This design was run with modified .lib files in place of the original ASAP7 PDK's. Gate delays, capacitances and power were changed (see the excerpt below), so these are not the results of the original ASAP7. The PDK's .lef, .gds and wire RC files are unchanged.

[config.mk]
export PLATFORM = asap7
export DESIGN_NAME = output_stream_tx
export DESIGN_NICKNAME = d
export VERILOG_FILES = /design/src/rtl/output_stream_tx.sv
export SDC_FILE = /design/constraint.sdc
export NUM_CORES = 2
export LEC_CHECK = 0
export ABC_AREA = 1
export BUFFER_PORTS_ARGS = -buffer_cell BUFx4_ASAP7_75t_R
export CELL_PAD_IN_SITES_DETAIL_PLACEMENT = 0
export CELL_PAD_IN_SITES_GLOBAL_PLACEMENT = 1
export CORE_ASPECT_RATIO = 0.6
export CORE_MARGIN = 1
export CORE_UTILIZATION = 46
export CORNER = TC
export CTS_CLUSTER_DIAMETER = 20
export DETAILED_ROUTE_END_ITERATION = 10
export GPL_TIMING_DRIVEN = 0
export HOLD_SLACK_MARGIN = 8.0
export PLACE_DENSITY_LB_ADDON = 0.3
export RECOVER_POWER = 25
export SLEW_MARGIN = 5
export SYNTH_ARGS = -nofsm -noshare
export SYNTH_HDL_FRONTEND = slang
export SYNTH_SLANG_ARGS = --single-unit
export TC_NLDM_LIB_FILES = /design/modified/asap7sc7p5t_AO_RVT_TT_nldm_211120.lib /design/modified/asap7sc7p5t_INVBUF_RVT_TT_nldm_220122.lib /design/modified/asap7sc7p5t_OA_RVT_TT_nldm_211120.lib /design/modified/asap7sc7p5t_SIMPLE_RVT_TT_nldm_211120.lib /design/modified/asap7sc7p5t_SEQ_RVT_TT_nldm_220123.lib
export TNS_END_PERCENT = 30
[constraint.sdc]
# times in ps, capacitances in fF
create_clock -name clk -period 190 [get_ports clk]
set_input_delay 38 -clock clk [delete_from_list [all_inputs] [get_ports clk]]
set_output_delay 38 -clock clk [all_outputs]
set_load 5 [all_outputs]
[src/rtl/output_stream_tx.sv]
// output_stream_tx: buffers the result matrix Y written by the compute core,
// then streams it out in row-major order on an AXI-Stream master port.
// Data path: single-port result buffer -> registered read -> 2-entry skid -> AXIS.
module output_stream_tx #(
  parameter int OUTW = 32,
  parameter int R    = 9,
  parameter int C    = 8,
  parameter int MAXK = 4,
  localparam int K_BITS      = $clog2(MAXK + 1),
  localparam int Y_ADDR_BITS = $clog2(R * C)
) (
  input  logic                   clk,
  input  logic                   reset,
  input  logic [OUTW-1:0]        Y_wr_data,
  input  logic [Y_ADDR_BITS-1:0] Y_wr_addr,
  input  logic                   Y_wr_en,
  input  logic [K_BITS-1:0]      K,
  input  logic                   compute_done,
  output logic                   output_ready,
  output logic                   output_sent,
  output logic [OUTW-1:0]        AXIS_TDATA,
  output logic                   AXIS_TVALID,
  output logic                   AXIS_TLAST,
  input  logic                   AXIS_TREADY
);

  localparam int DEPTH = R * C;
  localparam int CW    = Y_ADDR_BITS + 1;

  typedef enum logic [1:0] {S_IDLE, S_STREAM, S_DONE} state_t;

  state_t state_q, state_d;

  logic [OUTW-1:0] mem [DEPTH];
  logic [OUTW-1:0] rd_data_q;
  logic            rd_vld_q;
  logic            rd_last_q;

  logic [CW-1:0]   n_q;
  logic [CW-1:0]   rd_cnt_q;
  logic [CW-1:0]   beat_q;

  logic [OUTW-1:0] head_data_q, tail_data_q;
  logic            head_last_q, tail_last_q;
  logic            head_vld_q, tail_vld_q;

  logic [K_BITS-1:0] k_eff;
  logic [CW-1:0]     n_calc;
  logic [CW-1:0]     n_m1;
  logic [1:0]        fill_lvl;
  logic              wr_ok, start, pop, room, rd_issue, last_beat;

  // K==0 is treated as a 1x1 kernel
  assign k_eff  = (K == '0) ? K_BITS'(1) : K;
  assign n_calc = CW'((CW'(R + 1) - CW'(k_eff)) * (CW'(C + 1) - CW'(k_eff)));
  assign n_m1   = n_q - CW'(1);

  assign wr_ok = (state_q == S_IDLE) && Y_wr_en;
  assign start = (state_q == S_IDLE) && compute_done;
  assign pop   = head_vld_q && AXIS_TREADY;

  // Entries held or already in flight; a new read may only issue if its data
  // will find a free skid slot one cycle later (counting a pop happening now).
  assign fill_lvl = {1'b0, head_vld_q} + {1'b0, tail_vld_q} + {1'b0, rd_vld_q};
  assign room     = (fill_lvl <= 2'd1) || ((fill_lvl == 2'd2) && pop);
  assign rd_issue = (state_q == S_STREAM) && (rd_cnt_q < n_q) && room;

  assign last_beat = (state_q == S_STREAM) && pop && (beat_q == n_m1);

  // State register
  always_ff @(posedge clk) begin
    if (reset) state_q <= S_IDLE;
    else       state_q <= state_d;
  end

  // Next-state logic
  always_comb begin
    state_d = state_q;
    case (state_q)
      S_IDLE:   if (compute_done) state_d = S_STREAM;
      S_STREAM: if (last_beat)    state_d = S_DONE;
      S_DONE:                     state_d = S_IDLE;
      default:                    state_d = S_IDLE;
    endcase
  end

  // Status outputs decoded from state
  always_comb begin
    output_ready = (state_q == S_IDLE);
    output_sent  = (state_q == S_DONE);
  end

  // Result buffer write port, open only while idle
  always_ff @(posedge clk) begin
    if (wr_ok) mem[Y_wr_addr] <= Y_wr_data;
  end

  // Result buffer registered read port
  always_ff @(posedge clk) begin
    if (rd_issue) rd_data_q <= mem[rd_cnt_q[Y_ADDR_BITS-1:0]];
  end

  // Counters, read pipeline tags and the 2-entry output skid
  always_ff @(posedge clk) begin
    if (reset) begin
      n_q         <= '0;
      rd_cnt_q    <= '0;
      beat_q      <= '0;
      rd_vld_q    <= 1'b0;
      rd_last_q   <= 1'b0;
      head_data_q <= '0;
      head_last_q <= 1'b0;
      head_vld_q  <= 1'b0;
      tail_data_q <= '0;
      tail_last_q <= 1'b0;
      tail_vld_q  <= 1'b0;
    end else begin
      rd_vld_q  <= rd_issue;
      rd_last_q <= rd_issue && (rd_cnt_q == n_m1);

      if (start) begin
        n_q      <= n_calc;
        rd_cnt_q <= '0;
        beat_q   <= '0;
      end else begin
        if (rd_issue) rd_cnt_q <= rd_cnt_q + CW'(1);
        if (pop && (beat_q != n_m1)) beat_q <= beat_q + CW'(1);
      end

      if (state_q != S_STREAM) begin
        head_vld_q <= 1'b0;
        tail_vld_q <= 1'b0;
      end else if (pop) begin
        if (tail_vld_q) begin
          head_data_q <= tail_data_q;
          head_last_q <= tail_last_q;
          tail_vld_q  <= rd_vld_q;
          if (rd_vld_q) begin
            tail_data_q <= rd_data_q;
            tail_last_q <= rd_last_q;
          end
        end else begin
          head_vld_q <= rd_vld_q;
          if (rd_vld_q) begin
            head_data_q <= rd_data_q;
            head_last_q <= rd_last_q;
          end
        end
      end else if (rd_vld_q) begin
        if (!head_vld_q) begin
          head_data_q <= rd_data_q;
          head_last_q <= rd_last_q;
          head_vld_q  <= 1'b1;
        end else begin
          tail_data_q <= rd_data_q;
          tail_last_q <= rd_last_q;
          tail_vld_q  <= 1'b1;
        end
      end
    end
  end

  assign AXIS_TDATA  = head_data_q;
  assign AXIS_TVALID = head_vld_q;
  assign AXIS_TLAST  = head_vld_q && head_last_q;

endmodule

[asap7_excerpts/config.mk]
# Some lines of asap7/config.mk
# The design's config.mk overrides what is set with ?=.
export DONT_USE_CELLS          = *x1p*_ASAP7* *xp*_ASAP7*
export DONT_USE_CELLS          += SDF* ICG*
export PLACE_DENSITY ?= 0.60
export MIN_ROUTING_LAYER       ?= M2
export MIN_CLK_ROUTING_LAYER   ?= M4
export MAX_ROUTING_LAYER       ?= M7
[asap7_excerpts/tech.lef]
# Some lines of asap7/lef/asap7_tech_1x_201209.lef
LAYER M1
  TYPE ROUTING ;
  DIRECTION VERTICAL ;
  PITCH 0.036 ;
  WIDTH 0.018 ;
END M1
LAYER M2
  TYPE ROUTING ;
  DIRECTION HORIZONTAL ;
  WIDTH 0.018 ;
  PITCH 0.045 0.036 ;
END M2
LAYER M3
  TYPE ROUTING ;
  DIRECTION VERTICAL ;
  PITCH 0.036 ;
  WIDTH 0.018 ;
END M3
LAYER M4
  TYPE ROUTING ;
  DIRECTION HORIZONTAL ;
  PITCH 0.048 ;
  WIDTH 0.024 ;
END M4
LAYER M5
  TYPE ROUTING ;
  DIRECTION VERTICAL ;
  PITCH 0.048 ;
  WIDTH 0.024 ;
END M5
LAYER M6
  TYPE ROUTING ;
  DIRECTION HORIZONTAL ;
  PITCH 0.064 ;
  WIDTH 0.032 ;
END M6
LAYER M7
  TYPE ROUTING ;
  DIRECTION VERTICAL ;
  PITCH 0.064 ;
  WIDTH 0.032 ;
  TYPE ROUTING ;
  DIRECTION VERTICAL ;
END M7
# Some lines of asap7/lef/asap7sc7p5t_28_R_1x_220121a.lef
SITE asap7sc7p5t
  CLASS CORE ;
  SIZE 0.054 BY 0.270 ;
END asap7sc7p5t
[asap7_excerpts/setRC.tcl]
# Some lines of asap7/setRC.tcl
# kohm/um and fF/um, for estimates until the routed wires are extracted.
set_layer_rc -layer M2 -resistance 4.62311E-02 -capacitance 1.84542E-01
set_layer_rc -layer M3 -resistance 3.63251E-02 -capacitance 1.53955E-01
set_layer_rc -layer M4 -resistance 2.03083E-02 -capacitance 1.89434E-01
set_layer_rc -layer M5 -resistance 1.93005E-02 -capacitance 1.71593E-01
set_layer_rc -layer M6 -resistance 1.18619E-02 -capacitance 1.76146E-01
set_layer_rc -layer M7 -resistance 1.25311E-02 -capacitance 1.47030E-01
set_wire_rc -signal -resistance 3.23151E-02 -capacitance 1.73323E-01
set_wire_rc -clock -resistance 5.13971E-02 -capacitance 1.44549E-01
[asap7_excerpts/modified/cells.lib]
/* Modified .lib (not the original ASAP7 values) */
/* An excerpt, not the whole library; the values are the modified ones that the flow read. It holds,
   for a selection of cell families, the type with the most instances after synthesis. Some cells of
   the worst setup path after synthesis are included. Some of that path's arcs have their delay
   table, with only the index points near the path's slews and loads. Of an arc's conditions, only
   those that set its delay on the path are kept. The other tables are samples, cut to their first
   index points. Units and nominal conditions, the same in each file, are given once. Other cells,
   attributes and tables are omitted. */
/* /design/modified/asap7sc7p5t_AO_RVT_TT_nldm_211120.lib (modified) */
library (asap7sc7p5t_AO_RVT_TT_nldm_211120) {
  delay_model : table_lookup;
  capacitive_load_unit (1,ff);
  leakage_power_unit : "1pW";
  time_unit : "1ps";
  voltage_unit : "1V";
  input_threshold_pct_fall : 50;
  input_threshold_pct_rise : 50;
  nom_voltage : 0.7;
  output_threshold_pct_fall : 50;
  output_threshold_pct_rise : 50;
  slew_lower_threshold_pct_fall : 10;
  slew_lower_threshold_pct_rise : 10;
  slew_upper_threshold_pct_fall : 90;
  slew_upper_threshold_pct_rise : 90;
  lu_table_template (delay_template_7x7_x1) {
    variable_1 : input_net_transition;
    variable_2 : total_output_net_capacitance;
  }
  power_lut_template (power_template_7x7_x1) {
    variable_1 : input_transition_time;
    variable_2 : total_output_net_capacitance;
  }
  cell (AO21x1_ASAP7_75t_R) {
    area : 0.08748;
    leakage_power () {
      value : 93.4264;
    }
    pin (Y) {
      direction : output;
      function : "(A1 * A2) + (B)";
      max_capacitance : 46.08;
      timing () {
        related_pin : "B";
        timing_sense : positive_unate;
        timing_type : combinational;
        when : "(!A1 * A2)";
        cell_fall (delay_template_7x7_x1) {
          index_1 ("5, 10, 20");
          index_2 ("0.72, 1.44, 2.88");
          values ( \
            "13.9427, 15.987, 19.5157", \
            "14.7791, 16.8236, 20.3502", \
            "16.4937, 18.5246, 22.0569" \
          );
        }
      }
      internal_power () {
        related_pin : "B";
        when : "(!A1 * !A2)";
        rise_power (power_template_7x7_x1) {
          index_1 ("5, 10, 20");
          index_2 ("0.72, 1.44");
          values ( \
            "0.0929862, 0.0967159", \
            "0.089159, 0.092678", \
            "0.0854091, 0.0883749" \
          );
        }
      }
    }
    pin (A1) {
      direction : input;
      capacitance : 0.606067;
      rise_capacitance : 0.606067;
      fall_capacitance : 0.596752;
    }
    pin (A2) {
      direction : input;
      capacitance : 0.621322;
      rise_capacitance : 0.621322;
      fall_capacitance : 0.620875;
    }
    pin (B) {
      direction : input;
      capacitance : 0.622103;
      rise_capacitance : 0.615316;
      fall_capacitance : 0.622103;
    }
  }
}
/* /design/modified/asap7sc7p5t_INVBUF_RVT_TT_nldm_220122.lib (modified) */
library (asap7sc7p5t_INVBUF_RVT_TT_nldm_211120) {
  lu_table_template (delay_template_7x7_x1) {
    variable_1 : input_net_transition;
    variable_2 : total_output_net_capacitance;
  }
  cell (BUFx2_ASAP7_75t_R) {
    area : 0.0729;
    leakage_power () {
      value : 122.783;
    }
    pin (Y) {
      direction : output;
      function : "A";
      max_capacitance : 92.16;
    }
    pin (A) {
      direction : input;
      capacitance : 0.432766;
      rise_capacitance : 0.432766;
      fall_capacitance : 0.432726;
    }
  }
  cell (BUFx6f_ASAP7_75t_R) {
    area : 0.1458;
    pin (Y) {
      direction : output;
      function : "A";
      max_capacitance : 184.32;
      timing () {
        related_pin : "A";
        timing_sense : positive_unate;
        timing_type : combinational;
        cell_fall (delay_template_7x7_x1) {
          index_1 ("5, 10, 20, 40");
          index_2 ("5.76, 11.52");
          values ( \
            "10.1384, 12.2439", \
            "11.1643, 13.274", \
            "13.1482, 15.2582", \
            "16.5773, 18.7606" \
          );
        }
      }
    }
    pin (A) {
      direction : input;
      capacitance : 0.974325;
      rise_capacitance : 0.973369;
      fall_capacitance : 0.974325;
    }
  }
  cell (INVx1_ASAP7_75t_R) {
    area : 0.04374;
    leakage_power () {
      value : 29.6721;
    }
    pin (Y) {
      direction : output;
      function : "!A";
      max_capacitance : 46.08;
      timing () {
        related_pin : "A";
        timing_sense : negative_unate;
        timing_type : combinational;
        cell_fall (delay_template_7x7_x1) {
          index_1 ("20, 40");
          index_2 ("0.72, 1.44, 2.88, 5.76");
          values ( \
            "8.59018, 11.3682, 15.6414, 23.5424", \
            "11.2786, 15.1492, 20.8957, 29.7916" \
          );
        }
      }
    }
    pin (A) {
      direction : input;
      capacitance : 0.725316;
      rise_capacitance : 0.725316;
      fall_capacitance : 0.724987;
    }
  }
}
/* /design/modified/asap7sc7p5t_OA_RVT_TT_nldm_211120.lib (modified) */
library (asap7sc7p5t_OA_RVT_TT_nldm_211120) {
  lu_table_template (delay_template_7x7_x1) {
    variable_1 : input_net_transition;
    variable_2 : total_output_net_capacitance;
  }
  cell (OA21x2_ASAP7_75t_R) {
    area : 0.10206;
    leakage_power () {
      value : 112.028;
    }
    pin (Y) {
      direction : output;
      function : "(A1 * B) + (A2 * B)";
      max_capacitance : 92.16;
      timing () {
        related_pin : "A1";
        timing_sense : positive_unate;
        timing_type : combinational;
        cell_rise (delay_template_7x7_x1) {
          index_1 ("5, 10");
          index_2 ("1.44, 2.88");
          values ( \
            "11.5692, 13.592", \
            "12.4034, 14.4248" \
          );
        }
      }
    }
    pin (A1) {
      direction : input;
      capacitance : 0.587965;
      rise_capacitance : 0.579974;
      fall_capacitance : 0.587965;
    }
    pin (A2) {
      direction : input;
      capacitance : 0.619984;
      rise_capacitance : 0.618959;
      fall_capacitance : 0.619984;
    }
    pin (B) {
      direction : input;
      capacitance : 0.607013;
      rise_capacitance : 0.607013;
      fall_capacitance : 0.599018;
    }
  }
}
/* /design/modified/asap7sc7p5t_SIMPLE_RVT_TT_nldm_211120.lib (modified) */
library (asap7sc7p5t_SIMPLE_RVT_TT_nldm_211120) {
  lu_table_template (delay_template_7x7_x1) {
    variable_1 : input_net_transition;
    variable_2 : total_output_net_capacitance;
  }
  power_lut_template (power_template_7x7_x1) {
    variable_1 : input_transition_time;
    variable_2 : total_output_net_capacitance;
  }
  cell (AND2x2_ASAP7_75t_R) {
    area : 0.08748;
    leakage_power () {
      value : 100.357;
    }
    pin (Y) {
      direction : output;
      function : "(A * B)";
      max_capacitance : 92.16;
    }
    pin (A) {
      direction : input;
      capacitance : 0.555825;
      rise_capacitance : 0.555825;
      fall_capacitance : 0.540618;
    }
    pin (B) {
      direction : input;
      capacitance : 0.60527;
      rise_capacitance : 0.604929;
      fall_capacitance : 0.60527;
    }
  }
  cell (AND3x1_ASAP7_75t_R) {
    area : 0.08748;
    pin (Y) {
      direction : output;
      function : "(A * B * C)";
      max_capacitance : 46.08;
      timing () {
        related_pin : "C";
        timing_sense : positive_unate;
        timing_type : combinational;
        cell_rise (delay_template_7x7_x1) {
          index_1 ("10, 20");
          index_2 ("0.72, 1.44");
          values ( \
            "19.4275, 22.4214", \
            "20.8286, 23.8146" \
          );
        }
      }
    }
    pin (A) {
      direction : input;
      capacitance : 0.678218;
      rise_capacitance : 0.677467;
      fall_capacitance : 0.678218;
    }
    pin (B) {
      direction : input;
      capacitance : 0.635967;
      rise_capacitance : 0.635967;
      fall_capacitance : 0.622266;
    }
    pin (C) {
      direction : input;
      capacitance : 0.635133;
      rise_capacitance : 0.635133;
      fall_capacitance : 0.620169;
    }
  }
  cell (NAND2x1_ASAP7_75t_R) {
    area : 0.08748;
    leakage_power () {
      value : 83.0243;
    }
    pin (Y) {
      direction : output;
      function : "(!A) + (!B)";
      max_capacitance : 46.08;
      timing () {
        related_pin : "A";
        timing_sense : negative_unate;
        timing_type : combinational;
        cell_fall (delay_template_7x7_x1) {
          index_1 ("10, 20, 40");
          index_2 ("0.72, 1.44, 2.88");
          values ( \
            "4.84678, 6.01733, 8.3094", \
            "5.85018, 7.2275, 9.67324", \
            "7.27232, 8.97001, 11.8289" \
          );
        }
      }
    }
    pin (A) {
      direction : input;
      capacitance : 1.12881;
      rise_capacitance : 1.12881;
      fall_capacitance : 1.08753;
    }
    pin (B) {
      direction : input;
      capacitance : 1.12898;
      rise_capacitance : 1.12728;
      fall_capacitance : 1.12898;
    }
  }
  cell (NOR2x1_ASAP7_75t_R) {
    area : 0.08748;
    leakage_power () {
      value : 56.6233;
    }
    pin (Y) {
      direction : output;
      function : "(!A * !B)";
      max_capacitance : 46.08;
      timing () {
        related_pin : "B";
        timing_sense : negative_unate;
        timing_type : combinational;
        cell_rise (delay_template_7x7_x1) {
          index_1 ("10, 20");
          index_2 ("1.44, 2.88");
          values ( \
            "9.03787, 13.0444", \
            "11.2359, 15.3523" \
          );
        }
      }
      internal_power () {
        related_pin : "B";
        rise_power (power_template_7x7_x1) {
          index_1 ("5, 10");
          index_2 ("0.72, 1.44");
          values ( \
            "0.31019, 0.316269", \
            "0.300356, 0.30971" \
          );
        }
      }
    }
    pin (A) {
      direction : input;
      capacitance : 0.831129;
      rise_capacitance : 0.799907;
      fall_capacitance : 0.831129;
    }
    pin (B) {
      direction : input;
      capacitance : 0.844259;
      rise_capacitance : 0.844259;
      fall_capacitance : 0.842209;
    }
  }
  cell (OR3x1_ASAP7_75t_R) {
    area : 0.08748;
    leakage_power () {
      value : 44.4539;
    }
    pin (Y) {
      direction : output;
      function : "(A) + (B) + (C)";
      max_capacitance : 46.08;
      timing () {
        related_pin : "A";
        timing_sense : positive_unate;
        timing_type : combinational;
        cell_rise (delay_template_7x7_x1) {
          index_1 ("5, 10, 20");
          index_2 ("0.72, 1.44");
          values ( \
            "10.1116, 12.4374", \
            "11.3851, 13.7065", \
            "13.5701, 15.8971" \
          );
        }
      }
    }
    pin (A) {
      direction : input;
      capacitance : 0.67432;
      rise_capacitance : 0.67432;
      fall_capacitance : 0.67193;
    }
    pin (B) {
      direction : input;
      capacitance : 0.630491;
      rise_capacitance : 0.617587;
      fall_capacitance : 0.630491;
    }
    pin (C) {
      direction : input;
      capacitance : 0.630817;
      rise_capacitance : 0.616709;
      fall_capacitance : 0.630817;
    }
  }
  cell (XOR2x2_ASAP7_75t_R) {
    area : 0.16038;
    leakage_power () {
      value : 129.219;
    }
    pin (Y) {
      direction : output;
      function : "(A * !B) + (!A * B)";
      max_capacitance : 92.16;
      timing () {
        related_pin : "A";
        timing_sense : positive_unate;
        timing_type : combinational;
        when : "!B";
        cell_rise (delay_template_7x7_x1) {
          index_1 ("5, 10, 20");
          index_2 ("1.44, 2.88, 5.76");
          values ( \
            "17.246, 20.1708, 25.1835", \
            "18.1491, 21.072, 26.0846", \
            "19.8237, 22.7329, 27.7281" \
          );
        }
      }
    }
    pin (A) {
      direction : input;
      capacitance : 0.764295;
      rise_capacitance : 0.696492;
      fall_capacitance : 0.764295;
    }
    pin (B) {
      direction : input;
      capacitance : 0.806786;
      rise_capacitance : 0.806786;
      fall_capacitance : 0.8004;
    }
  }
}
/* /design/modified/asap7sc7p5t_SEQ_RVT_TT_nldm_220123.lib (modified) */
library (asap7sc7p5t_SEQ_RVT_TT_nldm_220123) {
  lu_table_template (delay_template_7x7) {
    variable_1 : input_net_transition;
    variable_2 : total_output_net_capacitance;
  }
  power_lut_template (passive_power_template_7x1) {
    variable_1 : input_transition_time;
  }
  cell (DFFHQNx1_ASAP7_75t_R) {
    area : 0.2916;
    leakage_power () {
      value : 158.519;
    }
    pin (QN) {
      direction : output;
      function : "IQN";
      max_capacitance : 46.08;
      timing () {
        related_pin : "CLK";
        timing_sense : non_unate;
        timing_type : rising_edge;
        cell_rise (delay_template_7x7) {
          index_1 ("5, 10, 20");
          index_2 ("2.88, 5.76");
          values ( \
            "46.562, 56.9419", \
            "47.9137, 58.2922", \
            "50.4555, 60.8349" \
          );
        }
      }
    }
    pin (CLK) {
      direction : input;
      capacitance : 0.403526;
      rise_capacitance : 0.403297;
      fall_capacitance : 0.403526;
      internal_power () {
        when : "(!D * !QN)";
        fall_power (passive_power_template_7x1) {
          index_1 ("5, 10");
          values ( \
            "0.533668, 0.530477" \
          );
        }
      }
    }
    pin (D) {
      direction : input;
      capacitance : 0.474999;
      rise_capacitance : 0.474999;
      fall_capacitance : 0.47235;
    }
    ff (IQN,IQNN) {
      clocked_on : "CLK";
      next_state : "!D";
    }
  }
}
(results with the modified .lib)
Word level (Yosys, flattened, before mapping)
Memories as Yosys holds them, arrays and structs flattened. A register that Yosys moved wholly into a read port is not among the register bits.
Index checks and enable logic that the tools add are counted.
- register bits: 96
- RAM bits: 2304
- input port bits: 47
- output and inout bits: 36
- memories: 1
- $add $sub $neg: 7
- $mul: 1
- order comparisons: 2
- eq/ne operators: 13
- multiplexer cells: 31
- bitwise gates (word level): 1
- reduce and logical (&&, ||, !) cells: 24
- memories (memory ; depth ; width ; rd ports ; clocked after memory_dff ; write ports ; line ; RTL):
    mem ; 72 ; 32 ; 1 ; 1 ; 1 ; 34 ; logic [OUTW-1:0] mem [DEPTH];
- operators with widths (operator ; number):
    2-to-1 mux 32 bit ; 9
    2-to-1 mux 1 bit ; 18
    adder 8 x 1 -> 8 bit (second input constant) ; 2
    == test 8 bit ; 2
    logical AND 1 bit ; 11
    != test 2 bit (second input constant) ; 5
    subtractor 4 x 3 -> 5 bit (first input constant) ; 2
    less-than comparator 8 bit ; 1
    multiplier 5 x 5 -> 8 bit ; 1
    != test 8 bit ; 1
    subtractor 8 x 1 -> 8 bit (second input constant) ; 1
    AND reduction 2 bit ; 3
    nonzero test 2 bit ; 3
    AND reduction 5 bit ; 1
    == test 2 bit (second input constant) ; 2
    2-to-1 mux 2 bit ; 2
    != test 2 x 1 -> 1 bit (second input constant) ; 2
    one-hot mux 2 bit (2 select lines) ; 1
    AND reduction 4 bit ; 1
    OR reduction 2 bit ; 2
    logical NOT 3 bit ; 1
    2-to-1 mux 3 bit ; 1
    adder 1 x 1 -> 2 bit ; 1
    adder 2 x 1 -> 2 bit ; 1
    other kinds (5) ; 5

Depth between registers and ports, before layout
- word-level depth: 7
- gate-level depth with buffers: 13

Worst setup path before layout
OpenSTA, ideal clock, no wires.
- path kind: reg-to-reg
- from: register state_q[1]
- to: register rd_cnt_q[3]
- setup time: 16.3 ps
- data arrival time: 179.3 ps
- required time: 173.7 ps
- slack: -5.5 ps
- stages on the path, launching flop included: 10
- clock period less this slack: 195.5 ps
- cell sequence: DFFHQNx1 > INVx1 > NOR2x1 > AND3x1 > AND3x1 > NAND2x1 > BUFx3 > BUFx6f > AO21x1 > AOI21x1
- longest elaborated chain between the ends: 3
- elaborated cells between the ends (all ways): 6
- classes of those cells: 1 x eq/ne; 5 x reduce/logical
- ends and longest elaborated chain (what ; line ; RTL):
    from (decl) ; 32 ; state_t state_q, state_d;
    from (signal assigned) ; 73 ; else state_q <= state_d;
    == test 2 x 1 -> 1 bit / logical NOT 2 bit (equally long branches) ; 66, 59 ;
    logical AND 1 bit, on equally long branches ; 66, 59 ;
    logical AND 1 bit / OR reduction 2 bit (equally long branches) ; - ;
    to (signal assigned) ; 126 ; if (rd_issue) rd_cnt_q <= rd_cnt_q + CW'(1);
    to (decl) ; 40 ; logic [CW-1:0] rd_cnt_q;
Parallel ways exist; a longest one is shown, timed or not.
A chain may end at the register's enable or synchronous reset.

Final worst setup path
- from: register rd_cnt_q[0]
- to: register rd_data_q[14] (read register of mem)
- longest elaborated chain between the ends: 3
- ends and longest elaborated chain (what ; line ; RTL):
    less-than comparator 8 bit ; 66 ; assign rd_issue = (state_q == S_STREAM) && (rd_cnt_q < n_q) && room;
    logical AND 1 bit (2 in series) ; 66 ;
    to (decl) ; 35 ; logic [OUTW-1:0] rd_data_q;
Parallel ways exist; a longest one is shown, timed or not.

Use of the excerpt's cells after synthesis
- instances and area (cell ; number ; total area (um^2)):
    DFFHQNx1 ; 2430 ; 708.588
    NOR2x1 ; 1937 ; 169.449
    AO21x1 ; 1639 ; 143.380
    NAND2x1 ; 1531 ; 133.932
    OA21x2 ; 1260 ; 128.596
    INVx1 ; 767 ; 33.549
    BUFx2 ; 763 ; 55.623
    BUFx6f ; 137 ; 19.975
    OR3x1 ; 89 ; 7.786
    AND2x2 ; 32 ; 2.799
    AND3x1 ; 18 ; 1.575
    XOR2x2 ; 14 ; 2.245
    types not in the excerpt (27) ; 2292 ; 272.602
    total ; 12909 ; 1680.097

Slew, load and delay along the worst setup path after synthesis
OpenSTA, ideal clock, no wires.
- path kind: reg-to-reg
- clock arrival at the launching flip-flop: 0.0 ps
- arcs (cell ; timing arc ; edge in and out ; slew at the input (ps) ; output load (fF) ; cell delay (ps) ; output arrival (ps)):
    DFFHQNx1 ; CLK->QN ; rise->rise ; 0.0 ; 4.39 ; 50.7 ; 50.7
    INVx1 ; A->Y ; rise->fall ; 38.7 ; 1.47 ; 15.0 ; 65.7
    NOR2x1 ; B->Y ; fall->rise ; 16.4 ; 1.67 ; 11.1 ; 76.8
    AND3x1 ; C->Y ; rise->rise ; 14.6 ; 0.68 ; 19.9 ; 96.7
    AND3x1 ; A->Y ; rise->rise ; 10.2 ; 2.40 ; 25.1 ; 121.8
    NAND2x1 ; A->Y ; rise->fall ; 21.5 ; 2.08 ; 8.4 ; 130.2
    BUFx3 ; A->Y ; fall->fall ; 9.7 ; 7.47 ; 14.7 ; 144.9
    BUFx6f ; A->Y ; fall->fall ; 11.9 ; 7.86 ; 12.3 ; 157.2
    AO21x1 ; B->Y ; fall->fall ; 7.6 ; 1.05 ; 15.3 ; 172.5
    AOI21x1 ; A2->Y ; fall->rise ; 8.0 ; 0.48 ; 6.8 ; 179.3
- data arrival time: 179.3 ps
- required time: 173.7 ps
- slack: -5.5 ps

(results with the modified .lib)
==> out/results.ini <==
[status]
outcome=complete, but fails checks
failed_checks=setup timing

[run]
maxCapViolations=0

[sta]
finalCritPeriodShare=1.45
final-hold-violation-count=0
setup_slack_ps=-85.8
tightest_slew_ps=254
drv_slew=0
fin_crit_ps=276
skew_ps=10.1
rsz0062_at_grt=yes
maxSlewHeadroom=0.205
setup_viol=2424
fmax_mhz=3630

[critical_path]
required_ps=250
path_class=flip-flop to flip-flop
crit_fanout=10
worstPathArrival_ps=336
cp-start-kind=flip-flop
critical_path.endpoint_type=flip-flop

[cts]
cts.clk_slew.worst_paths_ps=14
clock_sinks=2430
clockBufferDepth=4
numCtsBuffers=144
htreeDepth=4
cts_tree=built
clk_latency_ps=79
cts-root-buf=BUFx16f

[placed_design]
dp_hpwl_um=70400
place.gp.congestion=0.821
dp_cells=13600
port_buffers=67
placed_area_um2=1700

[synth]
syn-num-nets=13000
synth_cell_types=39
yosys.area.top_type_share=0.422
ys_ff_latch=2430
synthCells=12900
synth_seq_area_share=0.422
synth_area_per_cell_um2=0.130
ys_warn_count=1
synth_top_area_cell=DFFHQNx1
synth.area.top_cells=DFFHQNx1 42%, NOR2x1 10%, AO21x1 8.5%
syn_area_um2=1680

[route]
wl_m2_um=25700
ant_nets=0
drt_iter0_markers=4804
first_pass_iters=8
vias=158000
post_drt_wl_per_cell_um=7.06
vias_per_cell=11.0
drc_errors=0
wl_m3_um=34400
wirelength_um=101000
m4_wirelength_um=28200

[die]
die_x_um=80.0
coreArea_um2=3640
dieArea_um2=3910
io_pins=83
dieHeight_um=48.8
row_count=173
start_util=0.461

[global_routing]
grt_pass1_vias=114000
grt_pass1_wl_um=121000
grt_max_degree=25
grt.total_usage=0.294
gr-total-overflow=0

[power_and_ir_drop]
leakage_nw=1540
power_density_nw_per_um2=22100
vdd_drop_max_uv=9770

[finish]
fillers=17900
final_area_um2=1860
drive_gt1_frac=0.287
layout.nets=13700
antenna_cells=0
syn_to_final_growth_pct=10.8
finalNonFillerCells=14300

[min_path]
min-delay-path-class=input pin to flip-flop

synthesized netlist by cell type:
| master | count |
|---|---|
| BUFx4f | 36 |
| BUFx12f | 2 |
| AO32x1 | 5 |
| NOR3x1 | 68 |
| OAI21x1 | 894 |
| INVx2 | 11 |
| AOI211x1 | 14 |
| INVx4 | 2 |
| NOR2x2 | 38 |
| AND3x1 | 18 |
| BUFx2 | 763 |
| AO21x1 | 1639 |
| OA21x2 | 1260 |
| AND3x4 | 3 |
| NAND3x1 | 14 |
| AOI21x1 | 304 |
| BUFx6f | 137 |
| XOR2x2 | 14 |
| INVx1 | 767 |
| BUFx4 | 12 |
| AOI22x1 | 2 |
| INVx3 | 3 |
| NAND2x2 | 35 |
| AO22x1 | 3 |
| OA22x2 | 23 |
| OA211x2 | 385 |
| AOI221x1 | 3 |
| BUFx5 | 2 |
| AO21x2 | 9 |
| OR3x1 | 89 |
| NOR2x1 | 1937 |
| AND2x2 | 32 |
| XNOR2x2 | 2 |
| OAI22x1 | 153 |
| AO221x1 | 27 |
| NAND2x1 | 1531 |
| DFFHQNx1 | 2430 |
| BUFx3 | 228 |
| OR2x2 | 14 |
layer usage:
metal,track usage,up-vias,share of wire
M1,-,43800,-
M5,0.117,2007,0.070
M2,0.533,82600,0.25
M6,0.108,175,0.054
M7,0.00226,-,0.0027
M4,0.351,5274,0.28
M3,0.427,23600,0.34
area by class of cell:
type                            instances  area [µm²]  area share
Multi-Input combinational cell       8518         842       0.452
Clock inverter                         41        2.68     0.00144
Tap cell                              608        17.7     0.00953
Inverter                              783        34.8      0.0187
Sequential cell                      2430         709       0.381
Clock buffer                          200        68.2      0.0367
Timing Repair Buffer                  567        60.9      0.0327
Buffer                               1176         126      0.0678
report_power, final:
group	internal [mW]	switching, mW
Combinational	3.44	3.47
Sequential	16.5	1.20
Clock	11.1	5.34
Total	31.0	10.0
timing repair:
action / CTS / global route
hold buffers: 123 / 0
endpoints found under the hold margin: 485 / 0
setup buffers: 199 / 165
setup endpoints to repair: 2454 / 2426
pin swaps: 198 / 184
cloned: 3 / 12
gates resized for setup: 894 / 389
cell usage in the layout, fill, tap and decap left out, types with 15 or more instances in the layout:
cell and n:
AND2x2 30, AND3x1 15, AO21x1 1636, AO221x1 26, AOI21x1 304, BUFx10 19, BUFx12f 115, BUFx16f 22
BUFx2 649, BUFx24 132, BUFx3 523, BUFx4 84, BUFx4f 113, BUFx6f 282, DFFHQNx1 2429, INVx1 764
INVx2 40, NAND2x1 1500, NAND2x2 68, NOR2x1 1873, NOR2x2 102, NOR3x1 67, OA211x2 385, OA21x2 1260
OA22x2 23, OAI21x1 894, OAI22x1 153, OR3x1 82
worst max-delay path, cell delays in order, from the launching register on:
cell and delay, ps:
DFFHQNx1 39, BUFx3 13, INVx4 6, BUFx3 11
BUFx2 27, BUFx2 38, NAND2x1 13, AO221x1 29
AOI21x1 17, NOR2x1 14, OAI21x1 12, NAND2x1 8
cell families after synthesis:
family | Yosys count | synth area share
buf+inv | 1963 | 0.0811
compound gates | 4721 | 0.293
simple gates | 3779 | 0.203
xor+xnor | 16 | 0.00153
flops | 2430 | 0.422
state kept, by name (all words and copies together), names as in the netlist:
signal       cells
rd_last_q        1
n_q              6
rd_cnt_q         8
beat_q           8
rd_data_q       32
state_q          2
mem           2304
head_last_q      1
tail_vld_q       1
tail_last_q      1
AXIS_TVALID      1
tail_data_q     32
rd_vld_q         1
AXIS_TDATA      32
final timing paths:
| path | startpoint | end | slack, ps | depth (start not counted) |
|---|---|---|---|---|
| worst max-delay path | rd_cnt_q[0] | rd_data_q[14] | -86 | 11 |
| worst max register to register | rd_cnt_q[0] | rd_data_q[14] | -86 | 11 |
| worst min-delay path | AXIS_TREADY | tail_vld_q | 26 | 8 |
| worst min register to register | mem[20][10] | mem[20][10] | 44 | 2 |
metrics by stage:
step | power (mW) | hold WS, ps | setup WS [ps] | setup TNS [ps] | util
final | 41.0 | 25.6 | -85.8 | -122751 | 0.511
after global placement | 24.2 | 43.4 | -167 | -101752 | 0.468
after floorplan | 22.8 | 37.1 | -0.650 | -0.650 | -
after CTS | 40.2 | 8.17 | -65.3 | -84804 | 0.502
after detailed placement | 24.2 | 43.5 | -166 | -107272 | 0.468
after global routing | 41.1 | 22.9 | -69.0 | -113590 | 0.511
(Power assumes the default switching activity.)
